--- src/rtl/tt_um_alvin_asmar_flop_bank.sv ---
// Multi-channel storage-element bank: gated-D, toggle, enable-edge capture or shift chain
// per a global mode, with synchronised inputs and a saturating output-change counter.
module tt_um_alvin_asmar_flop_bank #(
    parameter int WIDTH       = 4,
    parameter int SYNC_STAGES = 2,
    parameter int CNT_W       = 4
) (
    input  logic       clk,
    input  logic       rst_n,
    input  logic       ena,
    input  logic [7:0] ui_in,
    input  logic [7:0] uio_in,
    output logic [7:0] uo_out,
    output logic [7:0] uio_out,
    output logic [7:0] uio_oe
);
    typedef enum logic [1:0] {
        MODE_GATED_D = 2'b00,
        MODE_TOGGLE  = 2'b01,
        MODE_EDGE    = 2'b10,
        MODE_SHIFT   = 2'b11
    } mode_e;

    localparam int SW = 2 * WIDTH + 4;
    localparam logic [CNT_W-1:0] CNT_MAX = {CNT_W{1'b1}};

    logic [SW-1:0]    raw_in;
    logic [SW-1:0]    sync_out;
    logic [WIDTH-1:0] ds;
    logic [WIDTH-1:0] es;
    mode_e            mode_s;
    logic             frz_s;
    logic             clr_s;

    logic [WIDTH-1:0] q_q;
    logic [WIDTH-1:0] q_d;
    logic [WIDTH-1:0] e_prev_q;
    logic [CNT_W-1:0] cnt_q;
    logic [CNT_W-1:0] cnt_d;

    logic [WIDTH-1:0] next_gated;
    logic [WIDTH-1:0] next_toggle;
    logic [WIDTH-1:0] next_edge;
    logic [WIDTH-1:0] next_shift;
    logic             changed;

    // Only the used pins are carried through the synchroniser, packed as one bus.
    assign raw_in = {uio_in[3:0], ui_in[4+WIDTH-1:4], ui_in[WIDTH-1:0]};

    generate
        if (SYNC_STAGES == 0) begin : g_bypass
            assign sync_out = raw_in;
        end else begin : g_sync
            logic [SYNC_STAGES-1:0][SW-1:0] stage_q;

            always_ff @(posedge clk) begin
                if (!rst_n) begin
                    stage_q <= '0;
                end else begin
                    stage_q[0] <= raw_in;
                    for (int k = 1; k < SYNC_STAGES; k++) begin
                        stage_q[k] <= stage_q[k-1];
                    end
                end
            end

            assign sync_out = stage_q[SYNC_STAGES-1];
        end
    endgenerate

    assign ds     = sync_out[WIDTH-1:0];
    assign es     = sync_out[2*WIDTH-1:WIDTH];
    assign mode_s = mode_e'(sync_out[2*WIDTH+1:2*WIDTH]);
    assign frz_s  = sync_out[2*WIDTH+2];
    assign clr_s  = sync_out[2*WIDTH+3];

    // Candidate next value of every channel for each mode; the mode mux picks one.
    generate
        for (genvar gi = 0; gi < WIDTH; gi++) begin : g_chan
            assign next_gated[gi]  = es[gi] ? ds[gi] : q_q[gi];
            assign next_toggle[gi] = q_q[gi] ^ (es[gi] & ds[gi]);
            assign next_edge[gi]   = (es[gi] & ~e_prev_q[gi]) ? ds[gi] : q_q[gi];

            if (gi == 0) begin : g_shift_head
                assign next_shift[gi] = es[0] ? ds[0] : q_q[gi];
            end else begin : g_shift_body
                assign next_shift[gi] = es[0] ? q_q[gi-1] : q_q[gi];
            end
        end
    endgenerate

    always_comb begin
        q_d = q_q;
        if (!frz_s) begin
            case (mode_s)
                MODE_GATED_D: q_d = next_gated;
                MODE_TOGGLE:  q_d = next_toggle;
                MODE_EDGE:    q_d = next_edge;
                MODE_SHIFT:   q_d = next_shift;
                default:      q_d = q_q;
            endcase
        end
    end

    assign changed = (q_d != q_q);

    always_comb begin
        cnt_d = cnt_q;
        if (clr_s) begin
            cnt_d = '0;
        end else if (changed && (cnt_q != CNT_MAX)) begin
            cnt_d = cnt_q + CNT_W'(1);
        end
    end

    // e_prev tracks the synced enables even while frozen, so edges seen during freeze are lost.
    always_ff @(posedge clk) begin
        if (!rst_n) begin
            q_q      <= '0;
            e_prev_q <= '0;
            cnt_q    <= '0;
        end else begin
            q_q      <= q_d;
            e_prev_q <= es;
            cnt_q    <= cnt_d;
        end
    end

    logic [3:0] q_ext;
    logic [3:0] cnt_ext;

    always_comb begin
        q_ext                 = '0;
        q_ext[WIDTH-1:0]      = q_q;
        cnt_ext               = '0;
        cnt_ext[CNT_W-1:0]    = cnt_q;
    end

    assign uo_out  = {cnt_ext, q_ext};
    assign uio_out = 8'h00;
    assign uio_oe  = 8'h00;

    logic _unused;
    assign _unused = &{1'b0, ena, ui_in, uio_in[7:4]};

endmodule
--- config.mk ---
export PLATFORM = asap7
export DESIGN_NAME = tt_um_alvin_asmar_flop_bank
export DESIGN_NICKNAME = d
export VERILOG_FILES = /design/src/rtl/tt_um_alvin_asmar_flop_bank.sv
export SDC_FILE = /design/constraint.sdc
export NUM_CORES = 1
export LEC_CHECK = 0
export BUFFER_PORTS_ARGS = -buffer_cell BUFx2_ASAP7_75t_R
export CAP_MARGIN = 30
export CORE_UTILIZATION = 59
export CORNER = BC
export DETAILED_ROUTE_END_ITERATION = 10
export PLACE_DENSITY_LB_ADDON = 0.08
export SYNTH_ARGS = -nofsm -noshare
export SYNTH_HDL_FRONTEND = slang
export SYNTH_SLANG_ARGS = --single-unit
--- constraint.sdc ---
# times in ps, capacitances in fF
create_clock -name clk -period 370 [get_ports clk]
set_input_delay 18.5 -clock clk [delete_from_list [all_inputs] [get_ports clk]]
set_output_delay 18.5 -clock clk [all_outputs]
set_load 5 [all_outputs]
# Yosys cells after proc, flatten, opt, wreduce, memory -nomap -nowiden
# Index checks and enable logic that the tools add are counted.
# W data, S select, Z words.
word_totals:
  ff_bits: 36
  latchBits: 0
  mem_bits_rw: 0
  rom_bits: 0
  input_bits: 19
  output_inout_bits: 24
  word_cells: 44
  n_memories: 0
classes:
  n_addsub: 1
  multipliers: 0
  n_div: 0
  magnitude_cmp: 0
  n_eq_ne: 5
  shift: 0
  n_mux: 13
  bitwise_logic: 17
  reduce_logical: 3
ops:
  columns: ["operator", "count"]
  rows:
  - ["$pmux W4 S4", 1]
  - ["$mux W1", 11]
  - ["$and A1 B1 Y1", 8]
  - ["$not A1 Y1", 5]
  - ["$add A4 B1 Y4 const B", 1]
  - ["$eq A2 B2 Y1 const B", 2]
  - ["$mux W4", 1]
  - ["$ne A4 B4 Y1", 1]
  - ["$ne A4 B4 Y1 const B", 1]
  - ["$xor A1 B1 Y1", 4]
  - ["$eq A2 B1 Y1 const B", 1]
  - ["$logic_not A2 Y1", 1]
  - ["$reduce_or A2 Y1", 1]
  - ["$logic_and A1 B1 Y1", 1]

# Longest topological paths before layout
# Gate-level depths: netlist (run 1).
depth:
  ltp_word: 7
  ltp_mapped: 8
  depth_no_buf: 7

# Worst setup path before layout (run 1)
# Ideal clock, no wire load.
synth_path:
  path_kind: "reg-to-reg"
  startpoint: "register g_sync.stage_q, in the netlist sync_out[9]"
  endpoint: "register cnt_q[1] (netlist: cnt_ext[1])"
  setup_time_ps: 10.1
  arrival_time_ps: 212.5
  required_time_ps: 359.9
  slack_ps: 147.4
  stages_incl_launch_ff: 9
  n_path_buf: 1
  period_less_slack_ps: 222.6
  path_cell_list: "DFFHQNx1 > BUFx6f > NOR2x2 > OA211x2 > AO21x1 > OR4x1 > AND5x2 > AO21x1 > OA211x2"
synth_via:
  elab_chain_cells: 5
  elab_cells_between_ends: 8
  cone_classes: "eq/ne: 4; mux: 2; reduce/logical: 2"
synth_lines:
  columns: ["element", "line", "text"]
  rows:
  - ["from (decl)", "54", "logic [SYNC_STAGES-1:0][SW-1:0] stage_q;"]
  - ["from (signal, indexed assignment)", "62", "stage_q[k] <= stage_q[k-1];"]
  - ["$eq A2 B2 Y1, or another cell as far along", "95", "case (mode_s)"]
  - ["$pmux W4 S4 *", "95", null]
  - ["$mux W4 *", "94", "if (!frz_s) begin"]
  - ["$ne A4 B4 Y1 *", "105", "assign changed = (q_d != q_q);"]
  - ["$logic_and A1 B1 Y1 *", "111", "end else if (changed && (cnt_q != CNT_MAX)) begin"]
  - ["to (signal assigned)", "125", "cnt_q <= cnt_d;"]
  - ["to (decl)", "38", "logic [CNT_W-1:0] cnt_q;"]
# Mark *: on every way between the ends. The rest lies on a longest branch, timed or not.
# A chain may end at the register's enable or synchronous reset.

# Final worst setup path (run 1)
# Ends and elaborated chain as after synthesis.

==> results_dict.tcl, run 1 <==
set metrics [dict create \
    status "finished, final reports clean" \
    min_path_cells 3 \
    syn_to_final_growth_pct 12.3 \
    drt_iter0_drc 46 \
    initial_core_util_pct 60.7 \
    yosysUniqueCellTypes 29 \
    setup_tns_ps 0 \
    yosysSeqAreaShare_pct 40.5 \
    cts_resized 0 \
    drive_gt1_share_pct 44.6 \
    placedCellCount 270 \
    cp_max_fo 12 \
    hold_path_startpoint "ui_in[0]" \
    synthCells 209 \
    avgViaCountPerCell 5.78 \
    pwr-share-seq_pct 52.9 \
    critPathTopFamily "compound AO/OA/AOI/OAI gates" \
    dieWidth_um 8.63 \
    fin_cells 290 \
    hold_path_class "input port to flop" \
    core_um2 42.7 \
    grt_max_degree 34 \
    crit_path_end_kind "flop" \
    cpMostUsedCell "OA211x2" \
    path_buf_inv 1 \
    reg2regPathDepth 7 \
    clock_path_buffers 2 \
    drt-m2-wl_um 132 \
    skew_ps 3.36 \
    grt_overflow 0 \
    critPathSlowestCell "DFFHQNx1" \
    ios 43 \
    place_congestion 0.505 \
    r2r_setup_slack_ps 101 \
    place_area_um2 27.6 \
    htree_levels 2 \
    final_nets 260 \
    path_cells "INVx1 -> OA211x2 -> OA21x2 -> OR4x1 -> AND5x2 -> AO21x1 -> OA211x2" \
    peakVddDrop_mv 1.98 \
    io_buffers 21 \
    crit_arrival_ps 305 \
    multi_input_area_um2 12.0 \
    grt_usage_pct 6.86 \
    async_flop_share_pct 0 \
    setup.worst_path.start_class "flop" \
    clock_latency_ps 38 \
    dp_hpwl_um 294 \
    intPower_uw 217 \
    grt_pass1_wl_um 672 \
    netlist_area_um2 25.9 \
    max_freq_mhz 3720 \
    design_area_um2 29.1 \
    routed_wl_um 382 \
    maxSlewHeadroom_pct 75.2 \
    rsz0062_at_grt "false" \
    clkPwrFrac_pct 25.2 \
    swShare_pct 29.9 \
    grt_pass1_vias 1611 \
    seqCellArea_um2 10.5 \
    antenna_left 0 \
    numCtsBuffers 5 \
    ys.flop_type "DFFHQNx1" \
    combPwrFrac_pct 22.0 \
    tightest_slew_ps 79.4 \
    fin_crit_ps 269 \
    wl_m3_um 192 \
    syn_avg_cell_area_um2 0.124 \
    synth-seq-cells 36 \
    r2r_end "cnt_ext[1]$_SDFFE_PP0P_" \
    cap_violations 0 \
    p_per_area_mw_per_mm2 10600 \
    n_antenna_cell 0 \
    cpPeakStageDelay_ps 71 \
    power.leakage_uw 0.0175 \
    critPathKind "flop to flop" \
    setup_viol 0 \
    die-height_um 8.63 \
    finalHoldViolations 0 \
    cp.required_ps 406 \
    via_count 1676 \
    hold_end "g_sync.stage_q[0]$_SDFF_PN0_" \
    placementRows 24 \
    fill_cells 212 \
    root_buffer "BUFx2" \
    wl_per_cell_um 1.32 \
    clk_pin_slew_worst_paths_ps 24 \
    clock_sinks 36 \
    power.switching_uw 92.5 \
    cts_tree "built" \
    wl_m4_um 36 \
    r2r_start "sync_out[9]$_SDFF_PN0_" \
    fin_crit_sh_pct 72.6 \
    maxSlewViolCount 0 \
    synth_warnings 1 \
    dr.max_layer_used "M5" \
    dieArea_um2 74.4 \
    drtPass1Iterations 4 \
    remaining_drc_errors 0 \
]
## worst max path at each step
stage                                          to  slack [ps]  cells after the start                   start
after CTS                 cnt_ext[1]$_SDFFE_PP0P_         103                      7  sync_out[9]$_SDFF_PN0_
final                     cnt_ext[1]$_SDFFE_PP0P_         101                      7  sync_out[9]$_SDFF_PN0_
after global routing      cnt_ext[1]$_SDFFE_PP0P_          95                      7  sync_out[9]$_SDFF_PN0_
after detailed placement  cnt_ext[1]$_SDFFE_PP0P_          99                      7  sync_out[9]$_SDFF_PN0_
after global placement    cnt_ext[1]$_SDFFE_PP0P_         102                      7  sync_out[9]$_SDFF_PN0_
after floorplan           cnt_ext[1]$_SDFFE_PP0P_         147                      8  sync_out[9]$_SDFF_PN0_
## per-stage QoR
step	power [µW]	util (%)	hold slack (ps)	setup slack, ps
6_report	310	68.2	2.06	101
5_1_grt	318	68.2	0.0784	94.6
4_1_cts	311	68.2	1.27	103
3_5_place_dp	234	64.7	32.4	98.6
3_3_place_gp	233	64.7	32.3	102
2_1_floorplan	229	-	20.7	147
## layout make-up
cell class,instances,share of cell area (%)
tie,16,2.40
timing repair buffer,33,8.26
multi-input combinational,116,41.2
sequential,36,36.1
clock buffer,8,2.15
inverter,33,5.11
tap,48,4.81
## power groups by stage
| stage | combinational [µW] | clock [µW] | sequential (µW) |
|---|---|---|---|
| floorplan | 62.6 | 0 | 166 |
| detailed placement | 65.1 | 0 | 169 |
| finish | 68.0 | 78.0 | 164 |
| global route | 71.1 | 82.3 | 164 |
| CTS | 68.0 | 79.4 | 164 |
| global placement | 64.2 | 0 | 169 |
## kinds of logic after synthesis
kind of cell | synth area share [%]
AOI/OAI and AO/OA | 22.8
buffers and inverters | 13.0
DFF | 40.5
other | 0.169
and+or+nand+nor | 23.5
## per-layer routing
metal | up-vias | global-route usage [%]
M4 | 26 | 2.99
M1 | 713 | -
M6 | 0 | 0
M5 | 0 | 3.19
M3 | 92 | 14.2
M7 | - | 0
M2 | 845 | 13.1
## synthesized netlist by cell type (all sizes together) (2+ instances only)
cell	count	area [µm²]
OAI21	5	0.583
AOI211	2	0.350
INV	33	1.49
OR3	6	0.525
OA21	10	1.02
DFFHQN	36	10.5
NOR2	5	0.496
OR4	3	0.321
BUF	23	1.90
AOI21	4	0.467
NAND2	8	0.700
OA211	13	1.52
OR2	2	0.175
AND3	6	0.525
AO21	11	0.962
AND2	33	2.89
## registers in the layout (all words and copies together), names as in the netlist
signal / cells
g_sync.stage_q: 12
sync_out: 12
cnt_ext: 4
e_prev_q: 4
q_ext: 4
## what timing repair did
| action | in CTS | in global routing |
|---|---|---|
| setup buffers | 0 | 0 |
| hold buffers | 12 | 0 |
| hold endpoints to repair | 12 | 0 |
## worst min-delay path, cell delays in order
cell	delay [ps]
BUFx2	10
BUFx2	12
AND2x2	12
## layout by cell type, fill, tap and decap left out, drive strengths merged
master and n:
AND2 33, AND3 6, AND5 1, AO21 11, AO211 1, AO22 1, AO221 1, AOI21 4
AOI211 2, AOI22 1, AOI221 1, BUF 41, DFFHQN 36, INV 33, NAND2 8, NOR2 5
NOR3 1, OA21 10, OA211 13, OA22 1, OAI21 5, OR2 2, OR3 6, OR4 3
TIELO 16
Power figures use the tool's default switching activity.
==> inputs of run 2 (changes only) <==
- CORE_UTILIZATION: 59 -> 55
- clock period: 370 -> 249 ps (I/O delays scaled with it)
==> run 2 against run 1 <==
Count of clock-buffer cells in the layout down 1. Fmax up 13%. Worst setup slack worse by 90 ps. Utilization down 1.4 points. Routed wire length up 3.4%. Final cell count up 6.6%. Critical path depth up 1. First-iteration DRC count down 15%. Worst hold slack better by 5.0 ps. Highest routed layer unchanged. Clock skew down 0.66 ps. Non-clock buffer count up 17. Total power up 57%.
==> results_dict.tcl, run 2 (synthesis results as in run 1) <==
set metrics [dict create \
    swShare_pct 29.6 \
    wl_per_cell_um 1.28 \
    place_congestion 0.541 \
    grt_max_degree 34 \
    final_nets 277 \
    peakVddDrop_mv 2.56 \
    htree_levels 2 \
    drtPass1Iterations 4 \
    cap_violations 0 \
    drive_gt1_share_pct 48.3 \
    io_buffers 21 \
    max_freq_mhz 4220 \
    initial_core_util_pct 56.4 \
    critPathSlowestCell "DFFHQNx1" \
    p_per_area_mw_per_mm2 15800 \
    cts_resized 0 \
    fin_crit_sh_pct 95.3 \
    critPathKind "flop to flop" \
    dieArea_um2 78.6 \
    avgViaCountPerCell 5.63 \
    placedCellCount 277 \
    wl_m3_um 199 \
    via_count 1741 \
    combPwrFrac_pct 22.5 \
    setup.worst_path.start_class "flop" \
    drt_iter0_drc 39 \
    maxSlewHeadroom_pct 74.3 \
    tightest_slew_ps 82.3 \
    n_antenna_cell 0 \
    critPathTopFamily "compound AO/OA/AOI/OAI gates" \
    clock_latency_ps 38 \
    routed_wl_um 395 \
    grt_pass1_wl_um 690 \
    cts_hold_buf 24 \
    antenna_left 0 \
    grt_pass1_vias 1773 \
    clk_pin_slew_worst_paths_ps 25 \
    power.leakage_uw 0.0189 \
    grt_overflow 0 \
    rsz0062_at_grt "false" \
    layout_common_cells "BUFx2, DFFHQNx1, AND2x2" \
    ios 43 \
    intPower_uw 342 \
    dieWidth_um 8.87 \
    cpPeakStageDelay_ps 55 \
    die-height_um 8.87 \
    clkPwrFrac_pct 27.8 \
    grt_usage_pct 6.84 \
    hold_path_class "input port to flop" \
    skew_ps 2.70 \
    cts_setup_buffers 0 \
    cts_tree "built" \
    clock_path_buffers 2 \
    placementRows 25 \
    crit_path_end_kind "flop" \
    crit_arrival_ps 275 \
    drt-m2-wl_um 138 \
    cp_max_fo 7 \
    setup_viol 0 \
    pwr-share-seq_pct 49.7 \
    setup_tns_ps 0 \
    power.switching_uw 143 \
    numCtsBuffers 5 \
    core_um2 45.9 \
    status "finished, final reports clean" \
    dp_hpwl_um 307 \
    path_cells "BUFx6f -> NOR2x2 -> OA211x2 -> AO21x1 -> OR4x1 -> AND5x2 -> AO21x1 -> OA211x2" \
    fin_ws_ps 11.8 \
    maxSlewViolCount 0 \
    fin_crit_ps 237 \
    syn_to_final_growth_pct 18.3 \
    cp.required_ps 287 \
    remaining_drc_errors 0 \
    wl_m4_um 38 \
    path_buf_inv 1 \
    final_common_cell "BUFx2" \
    clock_sinks 36 \
    root_buffer "BUFx2" \
    finalHoldViolations 0 \
    place_ws_ps 9.17 \
    fin_cells 309 \
]
-- run 2: changes by cell type in the layout (fill, tap and decap cells not counted), sizes merged --
cell / delta
BUF: +16
INV: +1
-- run 2: area by class of cell --
cell class | count | area (µm²)
Inverter | 33 | 1.49
Sequential cell | 36 | 10.5
Tap cell | 50 | 1.46
Fill cell | 261 | 15.3
Clock inverter | 1 | 0.0729
Clock buffer | 7 | 0.671
Timing Repair Buffer | 50 | 3.78
Multi-Input combinational cell | 116 | 12.0
Tie cell | 16 | 0.700
-- run 2: path summary, 6_finish.rpt --
kind	from	slack, ps	cells past startpoint	to
worst min-delay path	ui_in[2]	7	4	g_sync.stage_q[2]$_SDFF_PN0_
worst max-delay path	sync_out[9]$_SDFF_PN0_	12	8	cnt_ext[1]$_SDFFE_PP0P_
worst min register to register	g_sync.stage_q[9]$_SDFF_PN0_	40	2	sync_out[9]$_SDFF_PN0_
worst max register to register	sync_out[9]$_SDFF_PN0_	12	8	cnt_ext[1]$_SDFFE_PP0P_
-- run 2: routing by layer --
metal | up-vias | share of wire (%) | GRT usage [%]
M1 | 747 | - | -
M2 | 880 | 35 | 12.2
M3 | 83 | 50 | 14.7
M4 | 31 | 9.6 | 3.54
M5 | 0 | 4.6 | 2.82
M6 | 0 | 0 | 0
M7 | - | 0 | 0
-- run 2: power groups by stage --
stage | sequential, µW | clock (µW) | combinational [µW]
floorplan | 247 | 0 | 93.0
global placement | 249 | 0 | 99.3
detailed placement | 249 | 0 | 101
CTS | 241 | 137 | 109
global route | 242 | 143 | 114
finish | 241 | 135 | 109
-- run 2: worst reg2reg max path, stage by stage, from the launching register on --
cell,delay [ps]
DFFHQNx1,55
BUFx6f,21
NOR2x2,10
OA211x2,30
AO21x1,19
OR4x1,28
AND5x2,29
AO21x1,19
OA211x2,27
-- run 2: through the flow --
stage	utilization (%)	instance area [µm²]	power [µW]	hold slack, ps
CTS	66.8	30.7	487	6.30
global placement	61.3	28.2	348	26.2
floorplan	-	26.6	340	14.6
detailed placement	61.3	28.2	350	26.3
global route	66.8	30.7	499	4.27
finish	66.8	30.7	485	7.02
==> inputs of run 3 (changes only) <==
- PLACE_DENSITY: not set -> 0.91
- PLACE_DENSITY_LB_ADDON: 0.08 -> not set
==> run 3 against run 2 <==
Count of clock-buffer cells in the layout unchanged. Final area increased by 0.29%. Critical endpoint unchanged. Largest cell class unchanged. Fmax increased by 2.9%. Critical path depth unchanged. Utilization increased by 0.19 points. Worst setup slack improved by 6.6 ps. Flip-flop and latch count unchanged. First-iteration DRC count decreased by 13%. Clock skew increased by 0.84 ps. Sequential share of layout area decreased by 0.097 points.
==> results_dict.tcl, run 3 (synthesis results as in run 1) <==
set metrics [dict create \
    dp_hpwl_um 288 \
    avgViaCountPerCell 5.73 \
    cts_resized 0 \
    fin_crit_sh_pct 92.6 \
    cp_max_fo 10 \
    maxSlewHeadroom_pct 72.5 \
    htree_levels 2 \
    drt_iter0_drc 34 \
    final_nets 276 \
    r2r_end "cnt_ext[1]$_SDFFE_PP0P_" \
    place_ws_ps 14.9 \
    maxSlewViolCount 0 \
    p_per_area_mw_per_mm2 16900 \
    crit_path_end "cnt_ext[1]$_SDFFE_PP0P_" \
    clock_path_buffers 2 \
    final_common_cell "BUFx2" \
    routed_wl_um 395 \
    max_freq_mhz 4340 \
    design_area_um2 30.7 \
    startpoint "sync_out[9]$_SDFF_PN0_" \
    grt_pass1_wl_um 654 \
    grt_overflow 0 \
    initial_core_util_pct 56.4 \
    io_buffers 21 \
    antenna_left 0 \
    place_congestion 0.515 \
    rsz0062_at_grt "false" \
    via_count 1765 \
    drt-m2-wl_um 132 \
    dieWidth_um 8.87 \
    die-height_um 8.87 \
    setup.worst_path.start_class "flop" \
    syn_to_final_growth_pct 18.6 \
    grt_pass1_vias 1713 \
    grt_usage_pct 6.52 \
    finalHoldViolations 0 \
    ios 43 \
    place_area_um2 28.0 \
    fin_ws_ps 18.4 \
    dieArea_um2 78.6 \
    reg2regPathDepth 8 \
    core_um2 45.9 \
    wl_per_cell_um 1.28 \
    root_buffer "BUFx2" \
    cts_tree "built" \
    hold_path_class "input port to flop" \
    drtPass1Iterations 3 \
    tightest_slew_ps 88.1 \
    hold-worst-slack_ps 5.46 \
    crit_arrival_ps 270 \
    layout_common_cells "BUFx2, DFFHQNx1, AND2x2" \
    drive_gt1_share_pct 48.1 \
    setup_viol 0 \
    r2r_setup_slack_ps 18 \
    numCtsBuffers 5 \
    hold_path_startpoint "uio_in[0]" \
    remaining_drc_errors 0 \
    clock_latency_ps 40 \
    r2r_start "sync_out[9]$_SDFF_PN0_" \
    peakVddDrop_mv 3.13 \
    fin_util_pct 67.0 \
    critPathKind "flop to flop" \
    setup_tns_ps 0 \
    cap_violations 0 \
    clock_sinks 36 \
    skew_ps 3.54 \
    power.leakage_uw 0.0189 \
    placementRows 25 \
    status "finished, final reports clean" \
    clk_pin_slew_worst_paths_ps 26 \
    wl_m4_um 37 \
    cp.required_ps 289 \
    crit_path_end_kind "flop" \
    n_antenna_cell 0 \
    grt_max_degree 34 \
    wl_m3_um 207 \
    fin_crit_ps 231 \
]
run 3: changes by cell type in the layout (fill, tap and decap cells not counted), sizes merged:
cell / before / now
BUF: 57 / 56
run 3: metrics by stage:
stage | cells | power, µW
2_1_floorplan | 224 | 340
3_3_place_gp | 276 | 348
3_5_place_dp | 276 | 349
4_1_cts | 308 | 520
5_1_grt | 308 | 531
6_report | 308 | 519
run 3: final cells by class:
| class | count | area, µm² |
|---|---|---|
| Timing Repair Buffer | 49 | 3.63 |
| Inverter | 33 | 1.49 |
| Tie cell | 16 | 0.700 |
| Sequential cell | 36 | 10.5 |
| Fill cell | 231 | 15.2 |
| Clock inverter | 1 | 0.102 |
| Clock buffer | 7 | 0.875 |
| Tap cell | 50 | 1.46 |
| Multi-Input combinational cell | 116 | 12.0 |
run 3: worst min path at each step:
stage / to / slack, ps / depth (start not counted)
floorplan: g_sync.stage_q[0]$_SDFF_PN0_ / 15 / 1
global placement: g_sync.stage_q[2]$_SDFF_PN0_ / 26 / 2
detailed placement: g_sync.stage_q[5]$_SDFF_PN0_ / 26 / 2
CTS: g_sync.stage_q[5]$_SDFF_PN0_ / 5 / 4
global route: g_sync.stage_q[8]$_SDFF_PN0_ / 4 / 4
finish: g_sync.stage_q[8]$_SDFF_PN0_ / 5 / 4
run 3: power breakdown:
| group | leakage, µW | switching, µW | internal [µW] |
|---|---|---|---|
| sequential | 0.00582 | 11.7 | 229 |
| combinational | 0.0123 | 58.1 | 50.7 |
| clock | 0.000799 | 79.7 | 89.1 |
| total | 0.0189 | 149 | 369 |
run 3: routing by layer:
metal  vias to the layer above  GRT usage (%)  share of wire, %
M4                          24           3.59               9.4
M7                           -              0                 0
M1                         745              -                 -
M6                           0              0                 0
M3                          77           14.9                52
M5                           0           2.66               4.3
M2                         919           10.4                33
run 3: what timing repair did:
item | in CTS | in global routing
hold buffers | 24 | 0
hold endpoints to repair | 12 | 0
setup buffers | 0 | 0
run 3: worst max-delay path, cell delays in order, from the launching register on:
cell and delay, ps:
DFFHQNx1 45, BUFx3 24, NOR2x2 12, OA211x2 26
OR3x1 24, NOR3x1 14, AOI211x1 35, AO21x1 23
OA211x2 26
